File: config.mk
export PLATFORM = asap7
export DESIGN_NAME = rvfi_retire_serializer
export DESIGN_NICKNAME = d
export VERILOG_FILES = /design/src/rtl/rvfi_retire_serializer.sv
export SDC_FILE = /design/constraint.sdc
export NUM_CORES = 1
export LEC_CHECK = 0
export BUFFER_PORTS_ARGS = -buffer_cell BUFx2_ASAP7_75t_R
export CORE_MARGIN = 1
export CORE_UTILIZATION = 32
export CORNER = TC
export CTS_CLUSTER_SIZE = 30
export DETAILED_ROUTE_END_ITERATION = 12
export HOLD_SLACK_MARGIN = 5.0
export PLACE_DENSITY = 0.49
export SYNTH_ARGS = -nofsm -noshare
export SYNTH_HDL_FRONTEND = slang
export SYNTH_SLANG_ARGS = --single-unit
export TNS_END_PERCENT = 30
File: constraint.sdc
# times in ps, capacitances in fF
create_clock -name clk -period 390 [get_ports clk]
set_input_delay 19.5 -clock clk [delete_from_list [all_inputs] [get_ports clk]]
set_output_delay 19.5 -clock clk [all_outputs]
set_load 1 [all_outputs]
File: src/rtl/rvfi_retire_serializer.sv
// rvfi_retire_serializer: gathers per-cycle retirements from NRET RVFI
// channels into a circular FIFO and replays them one record per cycle, in
// channel order, on a single ready/valid stream. Flags dropped retire groups
// (overflow) and discontinuities in rvfi_order at the output (order_err).
module rvfi_retire_serializer #(
  parameter int unsigned NRET  = 2,
  parameter int unsigned XLEN  = 32,
  parameter int unsigned ILEN  = 32,
  parameter int unsigned ORDW  = 8,
  parameter int unsigned DEPTH = 8
) (
  input  logic                      clk,
  input  logic                      resetn,
  input  logic [NRET-1:0]           rvfi_valid,
  input  logic [NRET*ORDW-1:0]      rvfi_order,
  input  logic [NRET*ILEN-1:0]      rvfi_insn,
  input  logic [NRET*XLEN-1:0]      rvfi_pc_rdata,
  input  logic [NRET*XLEN-1:0]      rvfi_pc_wdata,
  input  logic [NRET-1:0]           rvfi_trap,
  input  logic [NRET-1:0]           rvfi_halt,
  input  logic [NRET-1:0]           rvfi_intr,
  output logic                      out_valid,
  input  logic                      out_ready,
  output logic [ORDW-1:0]           out_order,
  output logic [ILEN-1:0]           out_insn,
  output logic [XLEN-1:0]           out_pc_rdata,
  output logic [XLEN-1:0]           out_pc_wdata,
  output logic                      out_trap,
  output logic                      out_halt,
  output logic                      out_intr,
  output logic [$clog2(DEPTH):0]    level,
  output logic                      overflow,
  output logic                      order_err
);

  localparam int unsigned AW = $clog2(DEPTH);
  localparam int unsigned LW = AW + 1;
  localparam int unsigned RW = ORDW + ILEN + 2 * XLEN + 3;

  typedef logic [LW:0]   cnt_t;
  typedef logic [RW-1:0] rec_t;

  rec_t            r_mem [DEPTH];
  logic [AW-1:0]   r_wr_ptr;
  logic [AW-1:0]   r_rd_ptr;
  logic [LW-1:0]   r_level;
  logic            r_overflow;
  logic            r_order_err;
  logic [ORDW-1:0] r_expect;
  logic            r_expect_valid;

  cnt_t            w_k;
  cnt_t            w_free;
  cnt_t            w_level_nxt;
  logic [AW-1:0]   w_off [NRET];
  logic            w_pop;
  logic            w_push;
  logic            w_drop;
  rec_t            w_head;

  // Count retiring channels and give each valid channel its compacted slot offset.
  always_comb begin
    w_k = '0;
    for (int unsigned c = 0; c < NRET; c++) begin
      w_off[c] = w_k[AW-1:0];
      if (rvfi_valid[c]) w_k = w_k + cnt_t'(1);
    end
  end

  // Space check: a same-cycle pop frees its slot before the group is admitted.
  always_comb begin
    w_pop       = out_valid && out_ready;
    w_free      = cnt_t'(DEPTH) - cnt_t'(r_level) + cnt_t'(w_pop);
    w_push      = resetn && (w_k != '0) && (w_k <= w_free);
    w_drop      = resetn && (w_k > w_free);
    w_level_nxt = cnt_t'(r_level) + (w_push ? w_k : '0) - cnt_t'(w_pop);
  end

  // Storage writes; no reset needed since level gates visibility.
  always_ff @(posedge clk) begin
    if (w_push) begin
      for (int unsigned c = 0; c < NRET; c++) begin
        if (rvfi_valid[c]) begin
          r_mem[r_wr_ptr + w_off[c]] <= {rvfi_order[c*ORDW +: ORDW],
                                         rvfi_insn[c*ILEN +: ILEN],
                                         rvfi_pc_rdata[c*XLEN +: XLEN],
                                         rvfi_pc_wdata[c*XLEN +: XLEN],
                                         rvfi_trap[c], rvfi_halt[c], rvfi_intr[c]};
        end
      end
    end
  end

  // Pointers, occupancy and sticky overflow.
  always_ff @(posedge clk) begin
    if (!resetn) begin
      r_wr_ptr   <= '0;
      r_rd_ptr   <= '0;
      r_level    <= '0;
      r_overflow <= 1'b0;
    end else begin
      if (w_push) r_wr_ptr <= r_wr_ptr + w_k[AW-1:0];
      if (w_pop)  r_rd_ptr <= r_rd_ptr + 1'b1;
      if (w_drop) r_overflow <= 1'b1;
      r_level <= w_level_nxt[LW-1:0];
    end
  end

  // Order continuity checker on the output stream; first pop after reset only seeds it.
  always_ff @(posedge clk) begin
    if (!resetn) begin
      r_expect       <= '0;
      r_expect_valid <= 1'b0;
      r_order_err    <= 1'b0;
    end else if (w_pop) begin
      if (r_expect_valid && (out_order != r_expect)) r_order_err <= 1'b1;
      r_expect       <= out_order + 1'b1;
      r_expect_valid <= 1'b1;
    end
  end

  // Head of FIFO drives the output record directly.
  always_comb begin
    w_head       = r_mem[r_rd_ptr];
    out_valid    = (r_level != '0);
    {out_order, out_insn, out_pc_rdata, out_pc_wdata,
     out_trap, out_halt, out_intr} = w_head;
    level        = r_level;
    overflow     = r_overflow;
    order_err    = r_order_err;
  end

endmodule
* Word-level counts from Yosys, hierarchy flattened
Memories as Yosys holds them, arrays and structs flattened. A register that Yosys moved wholly into a read port is not among the register bits.
Index checks and enable logic that the tools add are counted.
** Storage, ports and cells
- Logic and storage cells :: 39
- RAM bits :: 856
- Register bits after elaboration :: 21
- Input bits :: 219
- Memories :: 1
** Memory list
- r_mem :: words 8, width 107, read ports 1, clocked after memory_dff 1, write ports 2, RTL line 43 : rec_t r_mem [DEPTH];
** Operators by class
- Equal/unequal tests :: 1
- Multiplexer cells :: 11
- Add/subtract/negate cells :: 9
- Reduce and logical (&&, ||, !) cells :: 8
- Order comparisons :: 2
** Operators by type and width (count)
- adder 8 x 1 -> 8 bit, second input constant :: 1
- != test 8 bit :: 1
- two-way mux 1 bit :: 7
- adder 3 bit :: 2
- two-way mux 3 bit :: 2
- adder 5 x 1 -> 5 bit :: 1
- adder 5 x 1 -> 5 bit, second input constant :: 1
- greater-than comparator 5 bit :: 1
- less-or-equal comparator 5 bit :: 1
- logical AND 1 bit :: 5
- two-way mux 5 bit :: 1
- nonzero test 5 bit :: 1
- subtractor 4 x 4 -> 5 bit, first input constant :: 1
- adder 4 bit :: 1
- two-way mux 4 bit :: 1
- nonzero test 4 bit :: 1
- subtractor 4 x 1 -> 4 bit :: 1
- adder 3 x 1 -> 3 bit, second input constant :: 1
- AND reduction 2 bit :: 1

* Logic depth before layout (Yosys ltp)
Gate-level depths: netlist (run 1).
- Word-level depth :: 9
- Depth in mapped cells :: 13

* Worst setup path after synthesis (run 1)
OpenSTA, ideal clock, no wires.
- Path kind :: register to register
- Start point :: register r_level[1], in the netlist level[1]
- End point :: memory r_mem[5][100] in the netlist's numbering
- Path buffers :: 4
- Arrival time :: 368.1 ps
- Stages on the path, launching flop included :: 13
- Setup slack :: 1.5 ps
- Cell sequence :: DFFHQNx1 > AND3x1 > OA31x2 > AO211x2 > BUFx6f > NOR2x2 > AND2x4 > OR2x2 > BUFx3 > BUFx6f > BUFx4f > NOR2x1 > AO221x1
** RTL lines
- start, declared :: RTL line 46 : logic [LW-1:0] r_level;
- start signal, assigned :: RTL line 105 : r_level <= w_level_nxt[LW-1:0];
- end, declared :: RTL line 43

==> metrics.txt, run 1 <==
M2 Wirelength 8830 microns; Post-synth top flop DFFHQNx1; violated checks negative setup slack; top post-synthesis cells by area DFFHQNx1 (40%), AO221x1 (17%), NOR2x1 (10%); HP Start rvfi_insn[0]; worst reg2reg setup slack -48 ps; Worst-path clk slew 16 ps; Antenna Cells 0; clk buf depth 3; PD cells 17,800 nW/um^2; per-cell routed wire length 3.67 microns; I/O Pins 333; largest net degree at the start of global routing 108; Yosys warnings 1; Avg Inst Size Synth 0.135 sq um; Tcrit/Tclk final 112%; CP Launch Type flip-flop; Finished Core Util 39.7%; via count 55,800; FF-to-FF Start level[2]; cell count after placement 5,203; Worst Tran Pin Value 314 ps; via-per-instance ratio 8.87; worst path required time 472 ps; post-synthesis register bit count 880; Yosys top cell area share 40.2%; WP data arrival 520 ps; library cell with the largest summed area after synthesis DFFHQNx1; CP endpoint kind flip-flop; starting density of the core 32.1%; Worst R2R Path Depth 7; CTS tree built; Peak VDD IR 6300 uV; Pleak 748 nW; DRC errors left 0; global-route wire length before repair 31,300 microns; final worst slack -47.8 ps; Final Hold Fails 0; Crit Path Max Fanout 107; final non-filler cell total 6,291; Routed Antenna Nets 0; GRT overflow 0; critical path's largest stage delay 71 ps; WL M4 3030 microns; share of cells above drive strength 1 38.4%; Skew-Pair Late Insertion Delay 97 ps; die span in x 46.7 microns; clock root cell BUFx16f; all-layer global routing usage 11.9%; worst hold path class primary input to flip-flop; dpl ws -1.74 ps; DR iter-0 viols 2,668; Worst Hold Path EP r_mem[2][67]; HPWL Detailed 11,800 microns; Worst slew margin 2.00%; core box area 1990 sq um; fmax 2280 MHz; sequential fraction of the synthesis area 40.2%; layout overhead on the synthesized area 23.6%; nets@finish 6,061; Final Max Tran Viols 0; Max-cap violations 0; TritonCTS Buffers 51; Fin Hold WS 16.6 ps; CTS sink cnt 880; DRT Pass-1 Iters 7; RR Endpoint r_mem[2][70]; die area 2180 sq um; outcome finished with violations; GPL Wtd Cong 0.549; drt total wl 23,100 microns; ys async rst share 0%; Post-Synthesis Net Count 4,935; final setup vio count 192; row cnt 165; Max H-tree Level 2; Synth cell types 41; Hold Path Depth 5; M3 routed WL 10,700 microns; Port Buf Inserts 332; min Tclk post-route 438 ps; synthesized cell area 638 sq um; WS Path Type flip-flop to flip-flop; clk_skew 12.1 ps; post-synthesis cell count 4,714; CP cell instances AND3x1 -> OA31x2 -> AO211x2 -> NOR2x2 -> AND2x4 -> BUFx12f -> AO221x1; Die H 46.7 microns; Slowest-stage cell, CP AO221x1; RSZ-0062 raised after global routing true; vias in the first global route 47,900
## per-stage QoR
step	cell area, sq um	setup TNS (ps)	power, mW
after floorplan	638	0	9.54
after global placement	664	0	10.6
after detailed placement	664	-12.5	10.6
after CTS	770	-3611	13.8
after global routing	789	-6651	14.4
final	789	-4548	14.0
## worst max-delay path by stage
stage	cells after the start	slack, ps	endpoint	from
2_1_floorplan	12	1	r_mem[5][100]	level[1]
3_3_place_gp	10	0.8	r_mem[5][81]	level[2]
3_5_place_dp	10	-2	r_mem[5][81]	level[0]
4_1_cts	8	-37	out_pc_rdata[11]	flip-flop
5_1_grt	8	-52	out_pc_wdata[22]	flip-flop
6_report	7	-48	r_mem[2][70]	level[2]
## synthesized netlist by cell type (3+ instances only)
master,instances
BUFx12f,5
OR2x2,110
OR3x1,109
AO32x1,109
OA21x2,107
BUFx3,23
AO221x1,749
BUFx2,410
NOR2x1,759
AND2x4,13
XNOR2x2,19
DFFHQNx1,880
AOI21x1,9
AND2x2,18
XOR2x2,3
AND3x1,12
OAI21x1,104
INVx1,340
INVx2,4
BUFx6f,17
OA211x2,323
NAND2x1,335
AND4x1,5
AO21x1,221
BUFx4f,9
## report_power, final
part	switching (mW)	total [mW]	internal [mW]
Sequential	0.711	5.21	4.50
Clock	1.03	2.58	1.55
Combinational	2.58	6.21	3.63
## worst max-delay path: cells and delay by family, from the launching register on
kind            cells  cell delay [ps]
compound gates      3              144
buf+inv             1               31
flops               1               64
simple gates        3               92
## layer usage
layer	vias up	global-route usage [%]	share of wire (%)
M4	413	2.63	13
M5	4	1.59	2.2
M6	0	0	0.013
M1	19400	-	-
M3	4863	23.6	46
M7	-	0.00254	0
M2	31100	29.8	38
## placed cells by master, fill, tap and decap left out, types with 3 or more instances in the layout
| cell type | count |
|---|---|
| OR2x2 | 106 |
| NAND2x2 | 10 |
| BUFx10 | 16 |
| AND3x1 | 12 |
| OR2x6 | 5 |
| NAND2x1 | 325 |
| BUFx8 | 8 |
| BUFx6f | 77 |
| DFFHQNx1 | 877 |
| OR3x1 | 108 |
| AO32x1 | 109 |
| BUFx16f | 28 |
| OA211x2 | 323 |
| OA21x2 | 107 |
| XNOR2x2 | 19 |
| NOR2x2 | 8 |
| DFFHQNx3 | 3 |
| AOI21x1 | 9 |
| XOR2x2 | 3 |
| AND2x2 | 15 |
| INVx1 | 338 |
| INVx2 | 3 |
| BUFx24 | 57 |
| AND2x4 | 16 |
| BUFx4 | 4 |
| OAI21x1 | 104 |
| AO221x1 | 749 |
| BUFx3 | 191 |
| BUFx4f | 29 |
| BUFx12f | 72 |
| AO21x1 | 221 |
| AND4x1 | 5 |
| BUFx2 | 1140 |
| NOR2x1 | 753 |
## kinds of logic (layout without fill, tap and decap cells)
| group | after synthesis | count (layout) | share of synthesized area, % |
|---|---|---|---|
| fa+ha+maj | 3 | 3 | 0.0845 |
| simple gates | 1370 | 1370 | 19.0 |
| xor+xnor | 22 | 22 | 0.553 |
| flops | 880 | 880 | 40.2 |
| compound gates | 1631 | 1631 | 32.1 |
| buf+inv | 808 | 1972 | 8.12 |
## layout make-up
cell class,count,area (sq um)
inverters,344,15.5
repair inverters,1,0.0875
flip-flops and latches,880,257
repair buffers,1536,145
clock buffers,86,27.5
clock inverters,5,0.773
multi-input cells,3026,331
fillers,9392,1200
well taps,413,12.0
## registers in the layout (all words and copies together) (netlist names), named ones only
| name | count |
|---|---|
| r_mem | 856 |
| r_rd_ptr | 3 |
| level | 4 |
| r_expect | 8 |
| r_expect_valid | 1 |
| overflow | 1 |
| r_wr_ptr | 3 |
| order_err | 1 |
## repair_timing
action | 4_1_cts | 5_1_grt
hold buffers | 868 | 0
cloned | 37 | 33
pin swaps | 60 | 72
setup endpoints to repair | 183 | 844
endpoints found under the hold margin | 880 | 0
setup buffers | 24 | 37
gates resized for setup | 199 | 195
No activity file was read; power rests on OpenSTA's default activity.
==> run 2: changes to the inputs <==
--- a/config.mk
+++ b/config.mk
@@ -7,12 +7,12 @@
 export LEC_CHECK = 0
 export BUFFER_PORTS_ARGS = -buffer_cell BUFx2_ASAP7_75t_R
 export CORE_MARGIN = 1
-export CORE_UTILIZATION = 32
+export CORE_UTILIZATION = 35
 export CORNER = TC
 export CTS_CLUSTER_SIZE = 30
 export DETAILED_ROUTE_END_ITERATION = 12
 export HOLD_SLACK_MARGIN = 5.0
-export PLACE_DENSITY = 0.49
+export PLACE_DENSITY = 0.53
 export SYNTH_ARGS = -nofsm -noshare
 export SYNTH_HDL_FRONTEND = slang
 export SYNTH_SLANG_ARGS = --single-unit
==> run 2 against run 1 <==
The flow still finishes with violations (negative setup slack); non-clock buffer count fell by 28; critical path depth rose by 2; final cell count fell by 0.67%; worst setup slack improved by 18 ps; global-route usage rose by 0.86 points; critical path type is now flip-flop to output port; largest cell class unchanged.
==> metrics.txt, run 2 (synthesis results as in run 1) <==
Final Hold Fails 0 (unchanged); violated checks negative setup slack (unchanged); Routed Antenna Nets 0 (unchanged); RR Endpoint order_err (was r_mem[2][70]); final setup vio count 262 (was 192); Fill cells 8,737 (was 9,392); clock root cell BUFx16f (unchanged); GRT overflow 0 (unchanged); commonest non-fill, non-tap cells in the layout BUFx2 (1,127), DFFHQNx1 (877), AO221x1 (749), NOR2x1 (744), INVx1 (338) (was BUFx2 (1,140), DFFHQNx1 (877), NOR2x1 (753), AO221x1 (749), INVx1 (338)); Crit Path Max Fanout 16 (was 107); WP depth 9 (was 7); Slowest-stage cell, CP DFFHQNx3 (was AO221x1); nets@finish 6,036 (was 6,061); Port Buf Inserts 332 (unchanged); fmax 2380 MHz (was 2280 MHz); Die H 44.7 microns (was 46.7 microns); Skew-Pair Late Insertion Delay 96 ps (was 97 ps); Worst slew margin 40.6% (was 2.00%); Gate power share 44.2% (was 44.4%); clk buf depth 3 (unchanged); worst path required time 371 ps (was 472 ps); via-per-instance ratio 8.94 (was 8.87); CTS tree built (unchanged); Antenna Cells 0 (unchanged); WP data arrival 401 ps (was 520 ps); WP buf/inv 6 (was 1); CTS sink cnt 880 (unchanged); TritonCTS Buffers 52 (was 51); Worst R2R Path Depth 12 (was 7); starting density of the core 35.3% (was 32.1%); CP Launch Type flip-flop (unchanged); I/O Pins 333 (unchanged); CP endpoint kind output port (was flip-flop); largest net degree at the start of global routing 108 (unchanged); worst setup path end out_insn[28] (was r_mem[2][70]); core box area 1810 sq um (was 1990 sq um); DRC errors left 0 (unchanged); min Tclk post-route 420 ps (was 438 ps); Largest register FFs 856 (unchanged); total power 14.0 mW (about the same); Final Max Tran Viols 0 (unchanged); share of cells above drive strength 1 38.5% (was 38.4%); internal power 9.67 mW (was 9.68 mW); commonest non-fill, non-tap cell in the layout BUFx2 (unchanged); drt total wl 22,900 microns (was 23,100 microns); layout overhead on the synthesized area 23.4% (was 23.6%); via count 55,900 (was 55,800); Most Frequent Cell on Critical Path BUFx12f; Tcrit/Tclk final 108% (was 112%); HPWL Detailed 11,600 microns (was 11,800 microns); Max H-tree Level 2 (unchanged); Worst-path clk slew 19 ps (was 16 ps); worst reg2reg setup slack -14 ps (was -48 ps); Max-cap violations 0 (unchanged); all-layer global routing usage 12.7% (was 11.9%); final worst slack -30.2 ps (was -47.8 ps); row cnt 157 (was 165); die span in x 44.7 microns (was 46.7 microns); worst hold path class primary input to flip-flop (unchanged); DRT Pass-1 Iters 6 (was 7); clk_skew 12.6 ps (was 12.1 ps); die area 2000 sq um (was 2180 sq um); RSZ-0062 raised after global routing true (unchanged); switching share of power 31.0% (was 30.9%); Top delay family on crit path buffers and inverters (was compound AO/OA/AOI/OAI gates); Switch Pwr 4.35 mW (was 4.32 mW); setup tns final -2786 ps (was -4548 ps); dpl ws -5.49 ps (was -1.74 ps); PD cells 17,800 nW/um^2 (about the same); Worst Tran Pin Value 190 ps (was 314 ps); vias in the first global route 47,500 (was 47,900); outcome finished with violations (unchanged); DR iter-0 viols 2,362 (was 2,668); Finished Core Util 43.6% (was 39.7%); global-route wire length before repair 31,200 microns (was 31,300 microns); Pleak 746 nW (was 748 nW); GPL Wtd Cong 0.552 (was 0.549); Peak VDD IR 7550 uV (was 6300 uV); CP cell instances BUFx6f -> BUFx12f -> BUFx16f -> BUFx3 -> BUFx12f -> OA211x2 -> OR3x1 -> OA21x2 -> BUFx2 (was AND3x1 -> OA31x2 -> AO211x2 -> NOR2x2 -> AND2x4 -> BUFx12f -> AO221x1); WS Path Type flip-flop to output port (was flip-flop to flip-flop); Reg power frac 37.2% (about the same); clock power share 18.5% (was 18.4%); critical path's largest stage delay 73 ps (was 71 ps); per-cell routed wire length 3.67 microns (about the same)
run 2: power groups by stage:
stage,Clock [mW],Sequential [mW],Combinational [mW]
final,2.60,5.22,6.21
after CTS,2.60,5.21,6.00
after global routing,2.68,5.27,6.47
after detailed placement,0,5.30,5.35
after floorplan,0,5.23,4.31
after global placement,0,5.31,5.33
run 2: layout make-up:
type | instances | area (sq um) | share of cell area (%)
repair buffers | 1508 | 143 | 18.1
well taps | 393 | 11.5 | 1.45
flip-flops and latches | 880 | 257 | 32.6
inverters | 344 | 15.6 | 1.98
clock buffers | 82 | 27.1 | 3.44
repair inverters | 1 | 0.117 | 0.0148
clock inverters | 13 | 2.23 | 0.283
multi-input cells | 3028 | 332 | 42.2
run 2: repair_timing:
action                                  in CTS  in global routing
endpoints found under the setup margin     235                643
pin swaps                                   37                 55
hold buffers                               840                  0
cloned                                      47                 27
gates resized for setup                    206                151
setup buffers                               27                 33
endpoints found under the hold margin      880                  0
run 2: stage by stage:
stage               instances  instance area, sq um  hold WS (ps)
finish                   6249                   788          15.0
floorplan                4714                   638          31.3
global placement         5185                   664          54.0
global route             6249                   788          8.69
detailed placement       5185                   664          54.3
CTS                      6194                   774          5.00
run 2: metal layers:
layer	vias to the layer above	global-route usage, %	routed length [microns]
M1	19400	-	-
M2	30800	31.9	8440
M3	5244	25.1	10600
M4	441	3.24	3340
M5	8	1.68	490
M6	0	0	6
M7	-	0	0
run 2: how the worst min path moves through the flow:
stage                                  from      endpoint  slack [ps]  depth (start not counted)
final                          rvfi_insn[0]  r_mem[2][67]          15                          5
after global routing      rvfi_pc_wdata[59]  r_mem[3][30]           9                          5
after CTS                 rvfi_pc_wdata[28]  r_mem[7][31]           5                          5
after detailed placement           overflow      overflow          54                          1
after global placement             overflow      overflow          54                          1
after floorplan           rvfi_pc_wdata[39]  r_mem[4][10]          31                          1
run 2: tightest hold or removal path, stage by stage:
cell	delay (ps)
BUFx2	15
BUFx2	17
BUFx2	18
BUFx2	25
AO221x1	27
==> run 3: changes to the inputs <==
==> constraint.sdc (replaced) <==
# times in ps, capacitances in fF
create_clock -name clk -period 390 [get_ports clk]
set_input_delay 19.5 -clock clk [delete_from_list [all_inputs] [get_ports clk]]
set_output_delay 19.5 -clock clk [all_outputs]
set_load 0.5 [all_outputs]
==> run 3 against run 2 <==
The flow still finishes with violations (negative setup slack); count of clock-buffer cells in the layout fell by 5; non-clock buffer count rose by 29; final area up 0.75%; worst setup slack worse by 12 ps; core utilization grew 0.33 points; combinational power about the same; global-route usage decreased by 0.15 points; register-to-register slack got worse by 16 ps; fmax fell by 2.8%; sequential cell count did not move; final cell count increased by 0.37%; via count fell by 0.25%.
==> metrics.txt, run 3 (synthesis results as in run 1) <==
share of cells above drive strength 1 39.2% (was 38.5%); worst reg2reg setup slack -30 ps (was -14 ps); CP cell instances INVx4 -> BUFx4 -> OR3x1 -> OA21x2 -> BUFx3 (was BUFx6f -> BUFx12f -> BUFx16f -> BUFx3 -> BUFx12f -> OA211x2 -> OR3x1 -> OA21x2 -> BUFx2); outcome finished with violations (unchanged); Worst R2R Path Depth 10 (was 12); largest net degree at the start of global routing 108 (unchanged); I/O Pins 333 (unchanged); total power 14.0 mW (about the same); Pleak 763 nW (was 746 nW); WS Path Type flip-flop to output port (unchanged); layout overhead on the synthesized area 24.4% (was 23.4%); Finished Core Util 43.9% (was 43.6%); commonest non-fill, non-tap cells in the layout BUFx2 (1,125), DFFHQNx1 (877), AO221x1 (749), NOR2x1 (723), INVx1 (338) (was BUFx2 (1,127), DFFHQNx1 (877), AO221x1 (749), NOR2x1 (744), INVx1 (338)); Switch Pwr 4.30 mW (was 4.35 mW); final worst slack -42.4 ps (was -30.2 ps); GPL Wtd Cong 0.554 (was 0.552); via-per-instance ratio 8.88 (was 8.94); die area 2000 sq um (unchanged); worst path required time 371 ps (about the same); DR iter-0 viols 2,827 (was 2,362); via count 55,700 (was 55,900); CTS sink cnt 880 (unchanged); Reg power frac 37.5% (was 37.2%); clk buf depth 3 (unchanged); Slowest-stage cell, CP DFFHQNx3 (unchanged); Fill cells 8,680 (was 8,737); global-route wire length before repair 30,900 microns (was 31,200 microns); row cnt 157 (unchanged); CTS tree built (unchanged); Worst-path clk slew 16 ps (was 19 ps); Gate power share 44.5% (was 44.2%); Max-cap violations 0 (unchanged); WP data arrival 413 ps (was 401 ps); clock root cell BUFx16f (unchanged); core box area 1810 sq um (unchanged); violated checks negative setup slack (unchanged); die span in x 44.7 microns (unchanged); setup tns final -12,573 ps (was -2786 ps); Peak VDD IR 6450 uV (was 7550 uV); switching share of power 30.7% (was 31.0%); PD cells 17,600 nW/um^2 (was 17,800 nW/um^2); Final Hold Fails 0 (unchanged); FF-to-FF Start level[2]; clk_skew 15.5 ps (was 12.6 ps); worst setup path end out_pc_rdata[27] (was out_insn[28]); fmax 2310 MHz (was 2380 MHz); DRT Pass-1 Iters 5 (was 6); Max H-tree Level 2 (unchanged); CP Launch Type flip-flop (unchanged); RR Endpoint r_mem[4][75] (was order_err); per-cell routed wire length 3.60 microns (was 3.67 microns); Final Max Tran Viols 0 (unchanged); critical path's largest stage delay 80 ps (was 73 ps); Tcrit/Tclk final 111% (was 108%); vias in the first global route 48,000 (was 47,500); starting density of the core 35.3% (unchanged); final non-filler cell total 6,272 (was 6,249); nets@finish 6,061 (was 6,036); Routed Antenna Nets 0 (unchanged); Worst Tran Pin Value 243 ps (was 190 ps); Die H 44.7 microns (unchanged); min Tclk post-route 432 ps (was 420 ps); Port Buf Inserts 332 (unchanged); worst hold path class primary input to flip-flop (unchanged); Crit Path Max Fanout 38 (was 16); cell count after placement 5,180 (was 5,185); GRT overflow 0 (unchanged); TritonCTS Buffers 51 (was 52); DRC errors left 0 (unchanged); CP endpoint kind output port (unchanged); drt total wl 22,600 microns (was 22,900 microns); Worst slew margin 24.2% (was 40.6%); HPWL Detailed 11,500 microns (was 11,600 microns); Largest register FFs 856 (unchanged); internal power 9.68 mW (was 9.67 mW); all-layer global routing usage 12.6% (was 12.7%); RSZ-0062 raised after global routing true (unchanged); Hold Path Depth 5 (unchanged); clock power share 18.1% (was 18.5%); Antenna Cells 0 (unchanged); commonest non-fill, non-tap cell in the layout BUFx2 (unchanged); final setup vio count 840 (was 262); dpl ws 0.322 ps (was -5.49 ps); Skew-Pair Late Insertion Delay 98 ps (was 96 ps)
==> run 3: cell types whose count changed in the layout (fill, tap and decap cells not counted), sizes merged <==
cell	previous run	this run
BUF	1590	1614
INV	353	359
CKINVDC	5	0
OR2	113	111
==> run 3: stage by stage <==
stage	area [sq um]	hold WS, ps
detailed placement	664	54.8
global route	794	8.77
finish	794	16.4
global placement	664	54.3
CTS	771	5.04
floorplan	638	31.3
==> run 3: cell type report <==
type	count	area [sq um]	area share, %
inverters	344	15.4	1.94
flip-flops and latches	880	257	32.3
well taps	393	11.5	1.44
clock buffers	77	26.1	3.29
repair buffers	1537	149	18.7
clock inverters	15	1.39	0.174
multi-input cells	3026	334	42.1
==> run 3: worst max-delay path, delay by kind of cell, from the launching register on <==
family / cells / cell delay (ps)
AND/OR/NAND/NOR: 1 / 55
AO/OA/AOI/OAI: 1 / 23
flip-flops: 1 / 80
buffers and inverters: 3 / 104
==> run 3: per-layer routing <==
metal	vias to the layer above	GRT usage, %	routed length [microns]
M1	19500	-	-
M2	30600	31.5	8360
M3	5195	25.3	10600
M4	424	2.65	3160
M5	2	1.49	436
M6	0	0	2
M7	-	0	0
==> run 3: worst min-delay path by stage <==
stage | from | slack [ps] | endpoint
floorplan | rvfi_pc_wdata[39] | 31 | r_mem[4][10]
detailed placement | overflow | 55 | overflow
CTS | rvfi_pc_rdata[14] | 5 | r_mem[3][49]
global placement | overflow | 54 | overflow
global route | rvfi_insn[61] | 9 | r_mem[3][96]
finish | rvfi_insn[61] | 16 | r_mem[3][96]
==> run 3: timing repair <==
item | 4_1_cts | 5_1_grt
setup buffers | 18 | 66
endpoints found under the setup margin | 300 | 683
resized for setup | 240 | 228
cloned | 52 | 28
pin swaps | 38 | 81
hold endpoints to repair | 880 | 0
hold buffers | 840 | 0
==> run 3: power by group through the flow <==
stage	Sequential [mW]	Clock, mW	Combinational, mW
detailed placement	5.30	0	5.26
CTS	5.21	2.53	5.92
global placement	5.31	0	5.25
finish	5.24	2.53	6.22
global route	5.29	2.61	6.49
floorplan	5.23	0	4.24
